The PDK used here is IHP SG13G2 with a modified .lib file: the timing, capacitance and power values were changed, while the .lef, .gds and wire RC files are unchanged. All results below are for the modified .lib, and differ from what the original PDK gives.

### config.mk
export PLATFORM = ihp-sg13g2
export DESIGN_NAME = ddr_axi_burst_bridge
export DESIGN_NICKNAME = d
export VERILOG_FILES = /design/src/rtl/ddr_axi_burst_bridge.sv
export SDC_FILE = /design/constraint.sdc
export NUM_CORES = 1
export LEC_CHECK = 0
export ABC_AREA = 1
export BUFFER_PORTS_ARGS = -buffer_cell sg13g2_buf_2
export CORE_MARGIN = 25
export CORE_UTILIZATION = 58
export CTS_BUF_LIST = sg13g2_buf_4 sg13g2_buf_8
export DETAILED_ROUTE_END_ITERATION = 16
export LIB_FILES = /design/modified/sg13g2_stdcell_typ_1p20V_25C.lib
export PLACE_DENSITY = 0.84
export SLEW_MARGIN = 20
export SYNTH_ARGS = -nofsm -noshare
export SYNTH_HDL_FRONTEND = slang
export SYNTH_SLANG_ARGS = --single-unit
### constraint.sdc
create_clock -name ACLK -period 3.05 [get_ports ACLK]
set_input_delay 0.1525 -clock ACLK [delete_from_list [all_inputs] [get_ports ACLK]]
set_output_delay 0.1525 -clock ACLK [all_outputs]
set_load 0.05 [all_outputs]
### src/rtl/ddr_axi_burst_bridge.sv
// AXI3 slave front end that splits INCR bursts into single-beat backend commands.
// Read returns are buffered in a credit-limited FIFO so RREADY backpressure never drops data.
module ddr_axi_burst_bridge #(
   parameter int unsigned ADDR_W        = 32,
   parameter int unsigned DATA_W        = 32,
   parameter int unsigned ID_W          = 4,
   parameter int unsigned RD_FIFO_DEPTH = 8
) (
   input  logic                ACLK,
   input  logic                ARESET,
   input  logic [ID_W-1:0]     S_AWID,
   input  logic [ADDR_W-1:0]   S_AWADDR,
   input  logic [3:0]          S_AWLEN,
   input  logic [1:0]          S_AWBURST,
   input  logic                S_AWVALID,
   output logic                S_AWREADY,
   input  logic [DATA_W-1:0]   S_WDATA,
   input  logic [DATA_W/8-1:0] S_WSTRB,
   input  logic                S_WLAST,
   input  logic                S_WVALID,
   output logic                S_WREADY,
   output logic [ID_W-1:0]     S_BID,
   output logic [1:0]          S_BRESP,
   output logic                S_BVALID,
   input  logic                S_BREADY,
   input  logic [ID_W-1:0]     S_ARID,
   input  logic [ADDR_W-1:0]   S_ARADDR,
   input  logic [3:0]          S_ARLEN,
   input  logic [1:0]          S_ARBURST,
   input  logic                S_ARVALID,
   output logic                S_ARREADY,
   output logic [ID_W-1:0]     S_RID,
   output logic [DATA_W-1:0]   S_RDATA,
   output logic [1:0]          S_RRESP,
   output logic                S_RLAST,
   output logic                S_RVALID,
   input  logic                S_RREADY,
   output logic                cmd_valid,
   input  logic                cmd_ready,
   output logic                cmd_write,
   output logic [ADDR_W-1:0]   cmd_addr,
   output logic [DATA_W-1:0]   cmd_wdata,
   output logic [DATA_W/8-1:0] cmd_wstrb,
   input  logic                rd_valid,
   input  logic [DATA_W-1:0]   rd_data
);

   localparam int unsigned SHIFT = $clog2(DATA_W / 8);
   localparam int unsigned PTR_W = $clog2(RD_FIFO_DEPTH);
   localparam int unsigned CNT_W = PTR_W + 1;
   localparam int unsigned SUM_W = CNT_W + 1;

   typedef enum logic [1:0] {IDLE, WR_DATA, WR_RESP, RD} state_t;

   state_t              r_state;
   logic                r_prio_wr;
   logic [ID_W-1:0]     r_id;
   logic [ADDR_W-1:0]   r_addr;
   logic [3:0]          r_len;
   logic                r_err;
   logic                r_werr;
   logic [4:0]          r_cnt;
   logic [3:0]          r_rbeat;
   logic                r_bvalid;
   logic [1:0]          r_bresp;
   logic [CNT_W-1:0]    r_outstanding;
   logic [CNT_W-1:0]    r_count;
   logic [PTR_W-1:0]    r_wptr;
   logic [PTR_W-1:0]    r_rptr;
   logic [DATA_W-1:0]   r_mem [RD_FIFO_DEPTH];

   logic w_idle, w_aw_grant, w_ar_grant, w_wbeat_last, w_wlast_bad, w_w_hs;
   logic w_fifo_empty, w_credit, w_rd_issue, w_cmd_rd_hs, w_r_hs, w_pop;

   assign w_idle     = (r_state == IDLE);
   assign w_aw_grant = w_idle & S_AWVALID & (~S_ARVALID | r_prio_wr);
   assign w_ar_grant = w_idle & S_ARVALID & (~S_AWVALID | ~r_prio_wr);
   assign S_AWREADY  = w_aw_grant;
   assign S_ARREADY  = w_ar_grant;

   assign w_wbeat_last = (r_cnt == {1'b0, r_len});
   assign w_wlast_bad  = S_WLAST ^ w_wbeat_last;
   assign S_WREADY     = (r_state == WR_DATA) & (cmd_ready | r_err);
   assign w_w_hs       = S_WVALID & S_WREADY;

   // Credit: never have more reads in flight or buffered than the FIFO can hold.
   assign w_fifo_empty = (r_count == '0);
   assign w_credit     = ({1'b0, r_outstanding} + {1'b0, r_count}) < SUM_W'(RD_FIFO_DEPTH);
   assign w_rd_issue   = (r_state == RD) & ~r_err & (r_cnt <= {1'b0, r_len}) & w_credit;
   assign w_cmd_rd_hs  = w_rd_issue & cmd_ready;

   assign cmd_valid = ((r_state == WR_DATA) & S_WVALID & ~r_err) | w_rd_issue;
   assign cmd_write = (r_state == WR_DATA);
   assign cmd_addr  = r_addr + (ADDR_W'(r_cnt) << SHIFT);
   assign cmd_wdata = S_WDATA;
   assign cmd_wstrb = S_WSTRB;

   assign S_RVALID = (r_state == RD) & (r_err | ~w_fifo_empty);
   assign w_r_hs   = S_RVALID & S_RREADY;
   assign w_pop    = w_r_hs & ~r_err;
   assign S_RDATA  = (S_RVALID & ~r_err) ? r_mem[r_rptr] : '0;
   assign S_RRESP  = (S_RVALID & r_err) ? 2'b10 : 2'b00;
   assign S_RLAST  = S_RVALID & (r_rbeat == r_len);
   assign S_RID    = r_id;
   assign S_BID    = r_id;
   assign S_BVALID = r_bvalid;
   assign S_BRESP  = r_bresp;

   always_ff @(posedge ACLK or posedge ARESET) begin
      if (ARESET) begin
         r_state   <= IDLE;
         r_prio_wr <= 1'b1;
         r_id      <= '0;
         r_addr    <= '0;
         r_len     <= '0;
         r_err     <= 1'b0;
         r_werr    <= 1'b0;
         r_cnt     <= '0;
         r_rbeat   <= '0;
         r_bvalid  <= 1'b0;
         r_bresp   <= 2'b00;
      end else begin
         unique case (r_state)
            IDLE: begin
               if (w_aw_grant) begin
                  r_id      <= S_AWID;
                  r_addr    <= S_AWADDR;
                  r_len     <= S_AWLEN;
                  r_err     <= (S_AWBURST != 2'b01);
                  r_werr    <= 1'b0;
                  r_cnt     <= '0;
                  r_prio_wr <= ~r_prio_wr;
                  r_state   <= WR_DATA;
               end else if (w_ar_grant) begin
                  r_id      <= S_ARID;
                  r_addr    <= S_ARADDR;
                  r_len     <= S_ARLEN;
                  r_err     <= (S_ARBURST != 2'b01);
                  r_cnt     <= '0;
                  r_rbeat   <= '0;
                  r_prio_wr <= ~r_prio_wr;
                  r_state   <= RD;
               end
            end
            WR_DATA: begin
               if (w_w_hs) begin
                  r_cnt <= r_cnt + 5'd1;
                  if (w_wlast_bad) r_werr <= 1'b1;
                  if (w_wbeat_last) begin
                     r_bvalid <= 1'b1;
                     r_bresp  <= (r_err | r_werr | w_wlast_bad) ? 2'b10 : 2'b00;
                     r_state  <= WR_RESP;
                  end
               end
            end
            WR_RESP: begin
               if (S_BREADY) begin
                  r_bvalid <= 1'b0;
                  r_state  <= IDLE;
               end
            end
            RD: begin
               if (w_cmd_rd_hs) r_cnt <= r_cnt + 5'd1;
               if (w_r_hs) begin
                  r_rbeat <= r_rbeat + 4'd1;
                  if (S_RLAST) r_state <= IDLE;
               end
            end
         endcase
      end
   end

   always_ff @(posedge ACLK or posedge ARESET) begin
      if (ARESET) begin
         r_outstanding <= '0;
         r_count       <= '0;
         r_wptr        <= '0;
         r_rptr        <= '0;
      end else begin
         unique case ({w_cmd_rd_hs, rd_valid})
            2'b10:   r_outstanding <= r_outstanding + CNT_W'(1);
            2'b01:   r_outstanding <= r_outstanding - CNT_W'(1);
            default: r_outstanding <= r_outstanding;
         endcase
         unique case ({rd_valid, w_pop})
            2'b10:   r_count <= r_count + CNT_W'(1);
            2'b01:   r_count <= r_count - CNT_W'(1);
            default: r_count <= r_count;
         endcase
         if (rd_valid) r_wptr <= r_wptr + PTR_W'(1);
         if (w_pop)    r_rptr <= r_rptr + PTR_W'(1);
      end
   end

   always_ff @(posedge ACLK) begin
      if (rd_valid) r_mem[r_wptr] <= rd_data;
   end

endmodule

### ihp-sg13g2_excerpts/config.mk
# From ihp-sg13g2/config.mk (excerpt)
# A value set with ?= is a default, which the design's own settings replace.
export DONT_USE_CELLS += \
sg13g2_lgcp_1 \
sg13g2_sighold \
sg13g2_slgcp_1 \
sg13g2_dfrbp_2
export CORE_MARGIN ?= 17.5
export PLACE_DENSITY ?= 0.65
export MIN_ROUTING_LAYER    ?= Metal2
export MAX_ROUTING_LAYER    ?= Metal5
### ihp-sg13g2_excerpts/tech.lef
# From ihp-sg13g2/lef/sg13g2_tech.lef (excerpt)
LAYER Metal2
  TYPE ROUTING ;
  DIRECTION VERTICAL ;
  PITCH 0.48 ;
  WIDTH 0.20 ;
END Metal2
LAYER Metal3
  TYPE ROUTING ;
  DIRECTION HORIZONTAL ;
  PITCH 0.42 ;
  WIDTH 0.20 ;
END Metal3
LAYER Metal4
  TYPE ROUTING ;
  DIRECTION VERTICAL ;
  PITCH 0.48 ;
  WIDTH 0.20 ;
END Metal4
LAYER Metal5
  TYPE ROUTING ;
  DIRECTION HORIZONTAL ;
  PITCH 0.42 ;
  WIDTH 0.20 ;
END Metal5
# From ihp-sg13g2/lef/sg13g2_stdcell.lef (excerpt)
SITE CoreSite
  CLASS CORE ;
  SIZE 0.48 BY 3.78 ;
END CoreSite
### ihp-sg13g2_excerpts/setRC.tcl
# From ihp-sg13g2/setRC.tcl (excerpt)
# Resistance in kohm and capacitance in pF, per um of wire. Final timing uses extracted values instead.
set_layer_rc -layer Metal2 -resistance 2.53519E-03 -capacitance 1.69121E-04
set_layer_rc -layer Metal3 -resistance 1.54329E-03 -capacitance 1.82832E-04
set_layer_rc -layer Metal4 -resistance 6.31424E-04 -capacitance 1.66454E-04
set_layer_rc -layer Metal5 -resistance 6.84051E-04 -capacitance 8.57431E-05
set_wire_rc -signal -resistance 2.07259E-03 -capacitance 1.73072E-04
set_wire_rc -clock -resistance 2.48603E-03 -capacitance 1.44812E-04
### ihp-sg13g2_excerpts/modified/cells.lib
/* modified .lib (not the original values) */
/* An excerpt, not the whole library; the values are the modified ones that the flow read. It holds,
   for a selection of cell families, the type with the most instances after synthesis. It also
   covers part of the worst setup path after synthesis. Delay tables are given for some arcs of that
   path, cut to the rows and columns near its slews and loads. Where several tables fit an arc's
   edges, the slowest sets its delay; tables that set no delay on this path are left out. The other
   tables are samples, cut to their first index points. Other cells, attributes and tables are
   omitted. */
/* /design/modified/sg13g2_stdcell_typ_1p20V_25C.lib (modified) */
library (sg13g2_stdcell_typ_1p20V_25C) {
  delay_model : table_lookup;
  capacitive_load_unit (1,pf);
  leakage_power_unit : "1pW";
  time_unit : "1ns";
  voltage_unit : "1V";
  nom_voltage : 1.2;
  power_lut_template (POWER_7x7ds1) {
    variable_1 : input_transition_time;
    variable_2 : total_output_net_capacitance;
  }
  lu_table_template (TIMING_DELAY_7x7ds1) {
    variable_1 : input_net_transition;
    variable_2 : total_output_net_capacitance;
  }
  power_lut_template (passive_POWER_7x1ds1) {
    variable_1 : input_transition_time;
  }
  cell (sg13g2_a21oi_1) {
    area : 9.072;
    cell_leakage_power : 116.767;
    pin (Y) {
      direction : "output";
      function : "!((A1*A2)+B1)";
      timing () {
        related_pin : "B1";
        timing_sense : negative_unate;
        timing_type : combinational;
        when : "(A1 * !A2)";
        cell_rise (TIMING_DELAY_7x7ds1) {
          index_1 ("0.0966, 0.174");
          index_2 ("0.039, 0.0648, 0.108");
          values ( \
            "0.33434, 0.499076, 0.774239", \
            "0.372346, 0.537034, 0.812425" \
          );
        }
      }
      internal_power () {
        related_pin : "B1";
        rise_power (POWER_7x7ds1) {
          index_1 ("0.0186, 0.0966, 0.174");
          index_2 ("0.001, 0.0234");
          values ( \
            "0.00149925, 0.00179838", \
            "0.00145951, 0.00163201", \
            "0.00156246, 0.00158083" \
          );
        }
      }
    }
    pin (A1) {
      direction : "input";
      capacitance : 0.00274267;
      rise_capacitance : 0.00271719;
      fall_capacitance : 0.00276815;
    }
    pin (A2) {
      direction : "input";
      capacitance : 0.00277504;
      rise_capacitance : 0.0028172;
      fall_capacitance : 0.00273288;
    }
    pin (B1) {
      direction : "input";
      capacitance : 0.00261924;
      rise_capacitance : 0.00268341;
      fall_capacitance : 0.00255509;
    }
  }
  cell (sg13g2_and2_1) {
    area : 9.072;
    cell_leakage_power : 213.296;
    pin (X) {
      direction : "output";
      function : "(A*B)";
      timing () {
        related_pin : "A";
        timing_sense : positive_unate;
        timing_type : combinational;
        cell_rise (TIMING_DELAY_7x7ds1) {
          index_1 ("0.0186, 0.0966");
          index_2 ("0.001, 0.0234, 0.039");
          values ( \
            "0.0895016, 0.182361, 0.24136", \
            "0.132958, 0.227131, 0.286027" \
          );
        }
      }
    }
    pin (A) {
      direction : "input";
      capacitance : 0.00195777;
      rise_capacitance : 0.00195916;
      fall_capacitance : 0.00195637;
    }
    pin (B) {
      direction : "input";
      capacitance : 0.00195281;
      rise_capacitance : 0.00199391;
      fall_capacitance : 0.00191171;
    }
  }
  cell (sg13g2_buf_1) {
    area : 7.2576;
    cell_leakage_power : 105.904;
    pin (X) {
      direction : "output";
      function : "A";
    }
    pin (A) {
      direction : "input";
      capacitance : 0.00156174;
      rise_capacitance : 0.00158198;
      fall_capacitance : 0.00154149;
    }
  }
  cell (sg13g2_buf_2) {
    area : 9.072;
    pin (X) {
      direction : "output";
      function : "A";
      timing () {
        related_pin : "A";
        timing_sense : positive_unate;
        timing_type : combinational;
        cell_rise (TIMING_DELAY_7x7ds1) {
          index_1 ("0.0186, 0.0966, 0.174");
          index_2 ("0.001, 0.0468");
          values ( \
            "0.0863452, 0.194351", \
            "0.144003, 0.253673", \
            "0.181309, 0.293261" \
          );
        }
      }
    }
    pin (A) {
      direction : "input";
      capacitance : 0.00180729;
      rise_capacitance : 0.00183747;
      fall_capacitance : 0.00177711;
    }
  }
  cell (sg13g2_dfrbpq_1) {
    area : 48.9888;
    cell_leakage_power : 505.411;
    pin (Q) {
      direction : "output";
      function : "IQ";
      timing () {
        related_pin : "CLK";
        timing_sense : non_unate;
        timing_type : rising_edge;
        cell_rise (TIMING_DELAY_7x7ds1) {
          index_1 ("0.0186, 0.0966, 0.174");
          index_2 ("0.001, 0.0234, 0.039");
          values ( \
            "0.189138, 0.268083, 0.320495", \
            "0.234598, 0.314239, 0.366792", \
            "0.265658, 0.345152, 0.397692" \
          );
        }
      }
    }
    pin (CLK) {
      direction : "input";
      capacitance : 0.00254811;
      rise_capacitance : 0.0027318;
      fall_capacitance : 0.00233379;
      internal_power () {
        rise_power (passive_POWER_7x1ds1) {
          index_1 ("0.0186, 0.0966, 0.174");
          values ( \
            "0.00695948, 0.00671611, 0.00673275" \
          );
        }
      }
    }
    pin (D) {
      direction : "input";
      capacitance : 0.00130605;
      rise_capacitance : 0.00129677;
      fall_capacitance : 0.00131534;
    }
    pin (RESET_B) {
      direction : "input";
      capacitance : 0.00467973;
      rise_capacitance : 0.00468886;
      fall_capacitance : 0.00467211;
    }
    ff (IQ,IQN) {
      clear : "RESET_B'";
      clocked_on : "CLK";
      next_state : "D";
    }
  }
  cell (sg13g2_inv_1) {
    area : 5.4432;
    cell_leakage_power : 84.4243;
    pin (Y) {
      direction : "output";
      function : "!(A)";
      timing () {
        related_pin : "A";
        timing_sense : negative_unate;
        timing_type : combinational;
        cell_rise (TIMING_DELAY_7x7ds1) {
          index_1 ("0.0186, 0.0966, 0.174");
          index_2 ("0.001, 0.0234");
          values ( \
            "0.0329035, 0.135835", \
            "0.0637334, 0.203806", \
            "0.0791349, 0.257648" \
          );
        }
      }
    }
    pin (A) {
      direction : "input";
      capacitance : 0.00246601;
      rise_capacitance : 0.00251051;
      fall_capacitance : 0.00242151;
    }
  }
  cell (sg13g2_mux2_1) {
    area : 18.144;
    cell_leakage_power : 381.825;
    pin (X) {
      direction : "output";
      function : "(!S*A0)+(S*A1)";
      timing () {
        related_pin : "A0";
        timing_sense : positive_unate;
        timing_type : combinational;
        cell_rise (TIMING_DELAY_7x7ds1) {
          index_1 ("0.0186, 0.0966");
          index_2 ("0.001, 0.0234");
          values ( \
            "0.0909821, 0.172309", \
            "0.13188, 0.213591" \
          );
        }
      }
    }
    pin (A0) {
      direction : "input";
      capacitance : 0.002002;
      rise_capacitance : 0.00203257;
      fall_capacitance : 0.00197142;
    }
    pin (A1) {
      direction : "input";
      capacitance : 0.00207692;
      rise_capacitance : 0.00210737;
      fall_capacitance : 0.00204647;
    }
    pin (S) {
      direction : "input";
      capacitance : 0.00363622;
      rise_capacitance : 0.00366954;
      fall_capacitance : 0.0036029;
    }
  }
  cell (sg13g2_nand2_1) {
    area : 7.2576;
    cell_leakage_power : 108.057;
    pin (Y) {
      direction : "output";
      function : "!(A*B)";
      timing () {
        related_pin : "A";
        timing_sense : negative_unate;
        timing_type : combinational;
        cell_fall (TIMING_DELAY_7x7ds1) {
          index_1 ("0.0186, 0.0966, 0.174, 0.3294");
          index_2 ("0.001, 0.0234");
          values ( \
            "0.044621, 0.18373", \
            "0.0783382, 0.245087", \
            "0.0973436, 0.297773", \
            "0.123334, 0.380589" \
          );
        }
      }
    }
    pin (A) {
      direction : "input";
      capacitance : 0.00251076;
      rise_capacitance : 0.00254705;
      fall_capacitance : 0.00247447;
    }
    pin (B) {
      direction : "input";
      capacitance : 0.00259096;
      rise_capacitance : 0.00269355;
      fall_capacitance : 0.00248837;
    }
  }
  cell (sg13g2_nor2_1) {
    area : 7.2576;
    cell_leakage_power : 125.214;
    pin (Y) {
      direction : "output";
      function : "!(A+B)";
      internal_power () {
        related_pin : "B";
        rise_power (POWER_7x7ds1) {
          index_1 ("0.0186, 0.0966");
          index_2 ("0.001, 0.0234, 0.039");
          values ( \
            "0.00225438, 0.00267604, 0.00267857", \
            "0.00217019, 0.00242041, 0.00245625" \
          );
        }
      }
    }
    pin (A) {
      direction : "input";
      capacitance : 0.00294946;
      rise_capacitance : 0.00292181;
      fall_capacitance : 0.0029771;
    }
    pin (B) {
      direction : "input";
      capacitance : 0.00283149;
      rise_capacitance : 0.00290299;
      fall_capacitance : 0.00275998;
    }
  }
  cell (sg13g2_nor3_1) {
    area : 9.072;
    pin (Y) {
      direction : "output";
      function : "!(A+B+C)";
      timing () {
        related_pin : "C";
        timing_sense : negative_unate;
        timing_type : combinational;
        cell_rise (TIMING_DELAY_7x7ds1) {
          index_1 ("0.0966, 0.174, 0.3294");
          index_2 ("0.001, 0.0234, 0.039");
          values ( \
            "0.0815266, 0.291026, 0.430919", \
            "0.0983257, 0.32196, 0.461534", \
            "0.121819, 0.38297, 0.527043" \
          );
        }
      }
    }
    pin (A) {
      direction : "input";
      capacitance : 0.00292065;
      rise_capacitance : 0.00288103;
      fall_capacitance : 0.00296027;
    }
    pin (B) {
      direction : "input";
      capacitance : 0.00293159;
      rise_capacitance : 0.00292227;
      fall_capacitance : 0.00294092;
    }
    pin (C) {
      direction : "input";
      capacitance : 0.0028118;
      rise_capacitance : 0.00288689;
      fall_capacitance : 0.0027367;
    }
  }
  cell (sg13g2_o21ai_1) {
    area : 9.072;
    cell_leakage_power : 93.7136;
    pin (Y) {
      direction : "output";
      function : "!((A1+A2)*B1)";
      timing () {
        related_pin : "A1";
        timing_sense : negative_unate;
        timing_type : combinational;
        cell_rise (TIMING_DELAY_7x7ds1) {
          index_1 ("0.0186, 0.0966");
          index_2 ("0.001, 0.0234, 0.039");
          values ( \
            "0.111625, 0.373457, 0.552743", \
            "0.159232, 0.427573, 0.607332" \
          );
        }
      }
    }
    pin (A1) {
      direction : "input";
      capacitance : 0.00259609;
      rise_capacitance : 0.00266742;
      fall_capacitance : 0.00252477;
    }
    pin (A2) {
      direction : "input";
      capacitance : 0.00257226;
      rise_capacitance : 0.00271621;
      fall_capacitance : 0.00242832;
    }
    pin (B1) {
      direction : "input";
      capacitance : 0.00247142;
      rise_capacitance : 0.00254071;
      fall_capacitance : 0.00240212;
    }
  }
  cell (sg13g2_tiehi) {
    area : 7.2576;
    cell_leakage_power : 81.2925;
    pin (L_HI) {
      direction : "output";
      function : "1";
    }
  }
  cell (sg13g2_xnor2_1) {
    area : 14.5152;
    cell_leakage_power : 227.877;
    pin (Y) {
      direction : "output";
      function : "!(A^B)";
    }
    pin (A) {
      direction : "input";
      capacitance : 0.00562179;
      rise_capacitance : 0.00565498;
      fall_capacitance : 0.0055886;
    }
    pin (B) {
      direction : "input";
      capacitance : 0.00508831;
      rise_capacitance : 0.00510961;
      fall_capacitance : 0.00506701;
    }
  }
  cell (sg13g2_xor2_1) {
    area : 14.5152;
    pin (X) {
      direction : "output";
      function : "(A^B)";
      timing () {
        related_pin : "B";
        timing_sense : positive_unate;
        timing_type : combinational;
        when : "!A";
        cell_rise (TIMING_DELAY_7x7ds1) {
          index_1 ("0.0966, 0.174");
          index_2 ("0.001, 0.0234");
          values ( \
            "0.156079, 0.348149", \
            "0.187378, 0.37956" \
          );
        }
      }
    }
    pin (A) {
      direction : "input";
      capacitance : 0.00574527;
      rise_capacitance : 0.00581365;
      fall_capacitance : 0.00567688;
    }
    pin (B) {
      direction : "input";
      capacitance : 0.00513561;
      rise_capacitance : 0.00521677;
      fall_capacitance : 0.00505445;
    }
  }
}
# results with the modified .lib
### After elaboration in Yosys (flattened, before gate mapping)

Memories as Yosys holds them, arrays and structs flattened.
Index checks and enable logic that the tools add are counted.

| word-level totals | value |
|---|---|
| register bits after elaboration | 71 |
| memories kept | 1 |
| output and inout bits | 120 |
| RAM bits | 256 |
| logic and storage cells | 139 |
| input port bits | 162 |

| cells by class | value |
|---|---|
| muxes and demuxes | 42 |
| bitwise operators | 31 |
| add/sub/neg operators | 10 |
| order comparisons | 2 |
| eq/ne operators | 22 |
| reduce and logical (&&, ||, !) cells | 16 |

Memories:

| name | words | bits a word | read ports | clocked after memory_dff | wr ports | RTL line | source |
|---|---|---|---|---|---|---|---|
| r_mem | 8 | 32 | 1 | 0 | 1 | 70 | `logic [DATA_W-1:0] r_mem [RD_FIFO_DEPTH];` |

Operators by type and width:

| operator | number |
|---|---|
| $mux W32 | 3 |
| $add A32 B7 Y32 | 1 |
| $mux W4 | 7 |
| $pmux W4 S2 | 3 |
| $mux W5 | 4 |
| $and A1 B1 Y1 | 18 |
| $mux W2 | 9 |
| $reduce_and A4 Y1 | 4 |
| $pmux W5 S3 | 1 |
| $ne A2 B2 Y1 const B | 7 |
| $add A4 B1 Y4 const B | 3 |
| $mux W1 | 12 |
| $reduce_bool A2 Y1 | 6 |
| $ne A2 B1 Y1 const B | 5 |
| $eq A2 B2 Y1 const B | 4 |
| $pmux W2 S4 | 1 |
| $sub A4 B1 Y4 const B | 2 |
| $or A1 B1 Y1 | 7 |
| $add A3 B1 Y3 const B | 2 |
| $eq A2 B1 Y1 const B | 3 |
| $reduce_and A6 Y1 | 1 |
| $add A4 B4 Y5 | 1 |
| $add A5 B1 Y5 const B | 1 |
| $eq A5 B4 Y1 | 1 |
| 12 further kinds | 17 |

### Depth between registers and ports, before layout

| logic depth | value |
|---|---|
| depth after elaboration | 8 |
| mapped depth | 20 |

### Least setup slack after synthesis

No wires, ideal clock.

| timing | value |
|---|---|
| path kind | flip-flop to flip-flop |
| from | reg r_state[0] |
| to | reg r_cnt[4] |
| library setup time | 148 ps |
| required time | 2902 ps |
| stages on the path, launching flop included | 15 |
| data arrival time | 2540 ps |
| period minus slack after synthesis | 2688 ps |
| buffers on the path | 1 |
| setup slack | 362 ps |
| cell sequence | dfrbpq_1 buf_2 inv_1 nor2_1 inv_1 a21oi_1 a21oi_1 nor2_1 inv_1 nor3_1 nand2_1 nor3_1 xor2_1 nand2_1 inv_1 |

RTL lines:

| what | RTL line | source |
|---|---|---|
| from (decl) | 55 | `state_t r_state;` |
| from (signal assigned) | 111 | `r_state <= IDLE;` |
| from (signal assigned) | 133 | `r_state <= WR_DATA;` |
| from (signal assigned) | 142 | `r_state <= RD;` |
| $eq A2 B1 Y1 | - |  |
| named net cmd_write | 40 | `output logic cmd_write,` |
| $and A1 B1 Y1 | 83 | `assign S_WREADY = (r_state == WR_DATA) & (cmd_ready \| r_err);` |
| named net S_WREADY | 21 | `output logic S_WREADY,` |
| $and A1 B1 Y1 | 84 | `assign w_w_hs = S_WVALID & S_WREADY;` |
| $ne A2 B1 Y1 (no source line) | - |  |
| $reduce_and A4 Y1 (no source line) | - |  |
| to (signal assigned) | 147 | `r_cnt <= r_cnt + 5'd1;` |
| to (signal assigned) | 163 | `if (w_cmd_rd_hs) r_cnt <= r_cnt + 5'd1;` |
| to (decl) | 62 | `logic [4:0] r_cnt;` |

The timed path passes the listed nets, and every way through them passes these cells.
A chain may end at the register's enable or synchronous reset.

### Final worst setup path

| timing | value |
|---|---|
| from | reg r_cnt[0] |
| to | out cmd_addr[30] |

| between the ends | value |
|---|---|
| cells in the longest elaborated chain, start to end | 1 |

RTL lines:

| what | RTL line | source |
|---|---|---|
| $add A32 B7 Y32 | 94 | `assign cmd_addr = r_addr + (ADDR_W'(r_cnt) << SHIFT);` |
| to (decl) | 41 | `output logic [ADDR_W-1:0] cmd_addr,` |

Every way passes these cells.

### Use of the excerpt's cells after synthesis

Instances and area:

| cell | number | area (µm²) |
|---|---|---|
| nor2_1 | 382 | 2772.4 |
| dfrbpq_1 | 326 | 15970.3 |
| a21oi_1 | 312 | 2830.5 |
| buf_1 | 174 | 1262.8 |
| inv_1 | 165 | 898.1 |
| nor3_1 | 61 | 553.4 |
| nand2_1 | 46 | 333.8 |
| mux2_1 | 41 | 743.9 |
| xnor2_1 | 26 | 377.4 |
| xor2_1 | 8 | 116.1 |
| o21ai_1 | 8 | 72.6 |
| buf_2 | 4 | 36.3 |
| and2_1 | 2 | 18.1 |
| tiehi | 1 | 7.3 |
| other types (23) | 316 | 3557.4 |
| all cells | 1872 | 29550.5 |

### Slew, load and delay along the worst setup path after synthesis

No wires, ideal clock.

| start of the path | value |
|---|---|
| path kind | flip-flop to flip-flop |
| launch clock arrival | 0.0000 ns |

Arcs:

| cell | pins | edges | slew at the input (ns) | output load (pF) | cell delay (ns) | arrival at the output (ns) |
|---|---|---|---|---|---|---|
| dfrbpq_1 | CLK to Q | rise to rise | 0.0000 | 0.0018 | 0.1812 | 0.1812 |
| buf_2 | A to X | rise to rise | 0.0246 | 0.0140 | 0.1216 | 0.3029 |
| inv_1 | A to Y | rise to fall | 0.0624 | 0.0085 | 0.0853 | 0.3881 |
| nor2_1 | B to Y | fall to rise | 0.0641 | 0.0551 | 0.3788 | 0.7669 |
| inv_1 | A to Y | rise to fall | 0.4712 | 0.0079 | 0.1967 | 0.9636 |
| a21oi_1 | B1 to Y | fall to rise | 0.1578 | 0.0553 | 0.4682 | 1.4318 |
| a21oi_1 | A1 to Y | rise to fall | 0.5250 | 0.0028 | 0.1643 | 1.5962 |
| nor2_1 | B to Y | fall to rise | 0.1220 | 0.0025 | 0.0740 | 1.6702 |
| inv_1 | A to Y | rise to fall | 0.0604 | 0.0089 | 0.0859 | 1.7561 |
| nor3_1 | B to Y | fall to rise | 0.0653 | 0.0082 | 0.1537 | 1.9098 |
| nand2_1 | A to Y | rise to fall | 0.1457 | 0.0079 | 0.1485 | 2.0583 |
| nor3_1 | C to Y | fall to rise | 0.1149 | 0.0081 | 0.1532 | 2.2115 |
| xor2_1 | B to X | rise to rise | 0.1535 | 0.0026 | 0.1924 | 2.4038 |
| nand2_1 | A to Y | rise to fall | 0.0798 | 0.0024 | 0.0813 | 2.4851 |
| inv_1 | A to Y | fall to rise | 0.0702 | 0.0013 | 0.0550 | 2.5401 |

| at the end point | value |
|---|---|
| data arrival time | 2.5401 ns |
| required time | 2.9023 ns |
| setup slack | 0.3622 ns |

# results with the modified .lib
==> flow_metrics.env <==
export IMPL_synth_seq_cells=326
export IMPL_crit_cells=17
export IMPL_drv_fanout=0
export IMPL_holdPathStages=4
export IMPL_synth_top_cell_by_area="dfrbpq_1"
export IMPL_tightest_slew_ps=468
export IMPL_area_delta_synth_final_pct=18.5
export IMPL_layout_nets=2575
export IMPL_synth_seq_area_share_pct=54.0
export IMPL_ys_warn_count=1
export IMPL_cts_max_level=3
export IMPL_setup_viol=0
export IMPL_critPathCaptureType="output pin"
export IMPL_clock_sinks=326
export IMPL_crit_top_cell="nor2b_2"
export IMPL_status="finished clean"
export IMPL_overflow=0
export IMPL_n_tap_cell=0
export IMPL_syn_avg_cell_area_sq_um=15.8
export IMPL_synthTopCellsByArea="dfrbpq_1, a21oi_1, nor2_1, buf_1, inv_1"
export IMPL_tritoncts="done"
export IMPL_die_area_sq_mm=0.0760
export IMPL_synth_cell_types=37
export IMPL_holdCritPathClass="in -> reg"
export IMPL_reg2reg_depth=9
export IMPL_power_switching_w=0.00509
export IMPL_fmax_mhz=339
export IMPL_leakagePower_nw=1480
export IMPL_grt_pass1_vias=14325
export IMPL_drt_wirelength_per_cell_um=26.5
export IMPL_antenna_found_initial=0
export IMPL_grt_usage_pct=10.7
export IMPL_yosysTopAreaCellShare_pct=54.0
export IMPL_rsz0062_at_grt="true"
export IMPL_antenna_cells=0
export IMPL_cts_root_buf="buf_8"
export IMPL_fin_crit_sh_pct=96.8
export IMPL_num_rows=59
export IMPL_fin_crit_ps=2950
export IMPL_pwr_share_comb_pct=38.9
export IMPL_r2r_slack_ps=210
export IMPL_syn_inst=1872
export IMPL_place_hpwl_mm=49.8
export IMPL_slew_headroom_pct=81.3
export IMPL_crit_chain="inv_4, nor2b_2, a21oi_2, nor2b_2, nor2b_2, nor2b_2, nor2b_2, nor4_2, nand3_1, nor4_2, nand2_2, nor4_2, nand2_2, nor3_2, nand2_1, nor2b_1, buf_8"
export IMPL_fin_skew_ps=23.2
export IMPL_start_util_pct=58.9
export IMPL_drtIter0Drc=862
export IMPL_cts_buffer_depth=3
export IMPL_setup_worst_path_end="cmd_addr[30]"
export IMPL_crit_family="simple AND/OR/NAND/NOR gates"
export IMPL_startpoint="r_cnt[0]$_DFFE_PP0P_"
export IMPL_die_x_um=276
export IMPL_synth_main_ff_cell="dfrbpq_1"
export IMPL_viasPerCell=5.98
export IMPL_clockPowerShare_pct=15.1
export IMPL_cts_buffers=51
export IMPL_internal_power_w=0.00835
export IMPL_layout_cells_most_common="nor2_1"
export IMPL_drt_wl_total_mm=64.2
export IMPL_switching_share_pct=37.9
export IMPL_pwr_share_seq_pct=46.0
export IMPL_grt_max_degree=9
export IMPL_grt_pass1_wl_mm=97.7
export IMPL_hold_viol_final=0
export IMPL_cap_violations=0
export IMPL_slowest_stage="dfrbpq_2"
export IMPL_drc=0
export IMPL_worstSetupPathType="reg -> out"
export IMPL_cpPeakStageDelay_ps=250
export IMPL_cp_max_fo=4
export IMPL_power_w=0.0134
export IMPL_num_io_pins=282
export IMPL_ir_drop_v=0.00459
export IMPL_drtPass1Iterations=4
export IMPL_arrival_ps=2800
export IMPL_synth_area_sq_mm=0.0296
export IMPL_cp_data_required_time_ps=2900
export IMPL_reg2reg_from="r_prio_wr$_DFFE_PP1P_"
export IMPL_drive_gt1_share_pct=13.4
export IMPL_fill_cells=2350
export IMPL_dp_cells=2337
export IMPL_layout_cells_non_filler=2423
export IMPL_path_buf_inv=2
export IMPL_vias=14498
export IMPL_rr_endpoint="r_err$_DFFE_PP0P_"
export IMPL_drv_slew=0
export IMPL_critPathLaunchType="flop"
export IMPL_gp_congestion=0.585
export IMPL_portBuffers=207
export IMPL_core_area_sq_mm=0.0502
export IMPL_ant_nets=0
export IMPL_clkLatencyLatePin_ps=460
export IMPL_p_per_area_mw_per_mm2=384
export IMPL_die_h_um=276
export IMPL_clkTransAtPathRegs_ps=50
export IMPL_most_common_layout_cells="nor2_1, dfrbpq_1, a21oi_1"
layout make-up:
cell class / instances / area (sq um) / share of cell area, %
Timing Repair Buffer: 413 / 3560 / 10.2
Inverter: 171 / 963 / 2.75
Multi-Input combinational cell: 1192 / 11200 / 32.1
Sequential cell: 326 / 16000 / 45.6
Clock inverter: 3 / 25.4 / 0.0725
Tie cell: 258 / 1870 / 5.34
Clock buffer: 60 / 1390 / 3.96
worst min-delay path by stage:
stage / startpoint / to
floorplan: S_BREADY / S_BVALID$_DFFE_PP0P_
finish: S_AWID[1] / S_BID[1]$_DFFE_PP0P_
global placement: S_WDATA[11] / cmd_wdata[11]
CTS: S_AWID[1] / S_BID[1]$_DFFE_PP0P_
detailed placement: S_WDATA[11] / cmd_wdata[11]
global route: S_AWADDR[0] / r_addr[0]$_DFFE_PP0P_
worst register-to-register path, stage by stage (launching register included):
cell and delay, ps:
dfrbpq_1 260, a21oi_1 180, nand2_2 200, inv_2 200, buf_2 240, buf_1 210
nor4_1 80, dlygate4sd3_1 610, a221oi_1 100, dlygate4sd3_1 620
power groups by stage:
stage               clock network (W)  registers (W)  logic [W]
global placement                    0        0.00614    0.00484
global route                  0.00218        0.00632    0.00579
detailed placement                  0        0.00621    0.00504
finish                        0.00202        0.00618    0.00523
floorplan                           0        0.00593    0.00375
CTS                           0.00203        0.00617    0.00509
state kept, by name, indices dropped and copies added (netlist names):
name / cells
S_BID: 4
S_BRESP: 1
S_BVALID: 1
r_addr: 32
r_cnt: 5
r_count: 4
r_err: 1
r_len: 4
r_mem: 256
r_outstanding: 4
r_prio_wr: 1
r_rbeat: 4
r_rptr: 3
r_state: 2
r_werr: 1
r_wptr: 3
stage by stage:
step                TNS [ps]  hold WS, ps  utilization [%]  worst slack (ps)  instance area, sq um
finish                     0         40.6             69.8              97.5                 35000
detailed placement         0          305             66.2               344                 33200
global placement           0          305             66.2               460                 33200
CTS                        0         3.24             69.3              17.6                 34800
floorplan                  0          236                -               362                 31400
global route            -477         7.74             69.8              -139                 35000
per-layer routing:
metal / GRT usage (%) / vias up / wire length [um]
Metal5: 0 / - / 0
Metal4: 0.168 / 0 / 2790
Metal3: 16.5 / 531 / 27400
Metal2: 27.1 / 6717 / 34000
Metal1: - / 7250 / -
cell usage after synthesis, types with 7 or more instances:
library cell  number
dfrbpq_1         326
a221oi_1          27
mux2_1            41
buf_1            174
xnor2_1           26
nor2b_1           59
nor4_1            27
inv_1            165
o21ai_1            8
a22oi_1           65
nor2_1           382
a21o_1            56
nor2b_2            7
nor3_1            61
nand2b_1          42
a21oi_1          312
xor2_1             8
nand2_1           46
cell families after synthesis:
group	count (synthesis)	share of synthesized area [%]
and+or+nand+nor	648	17.8
xor gates and xnor gates	34	1.67
muxes	41	2.52
AOI/OAI and AO/OA	469	16.0
other	2	0.0491
DFF	326	54.0
buffers and inverters	352	7.91
what timing repair did:
| item | in CTS | in global routing |
|---|---|---|
| hold buffers | 6 | 1 |
| pin swaps | 2 | 11 |
| setup endpoints to repair | 6 | 34 |
| gates resized for setup | 0 | 36 |
| cloned | 0 | 0 |
| setup buffers | 2 | 15 |
| endpoints found under the hold margin | 3 | 1 |
No activity file was read; power rests on OpenSTA's default activity.
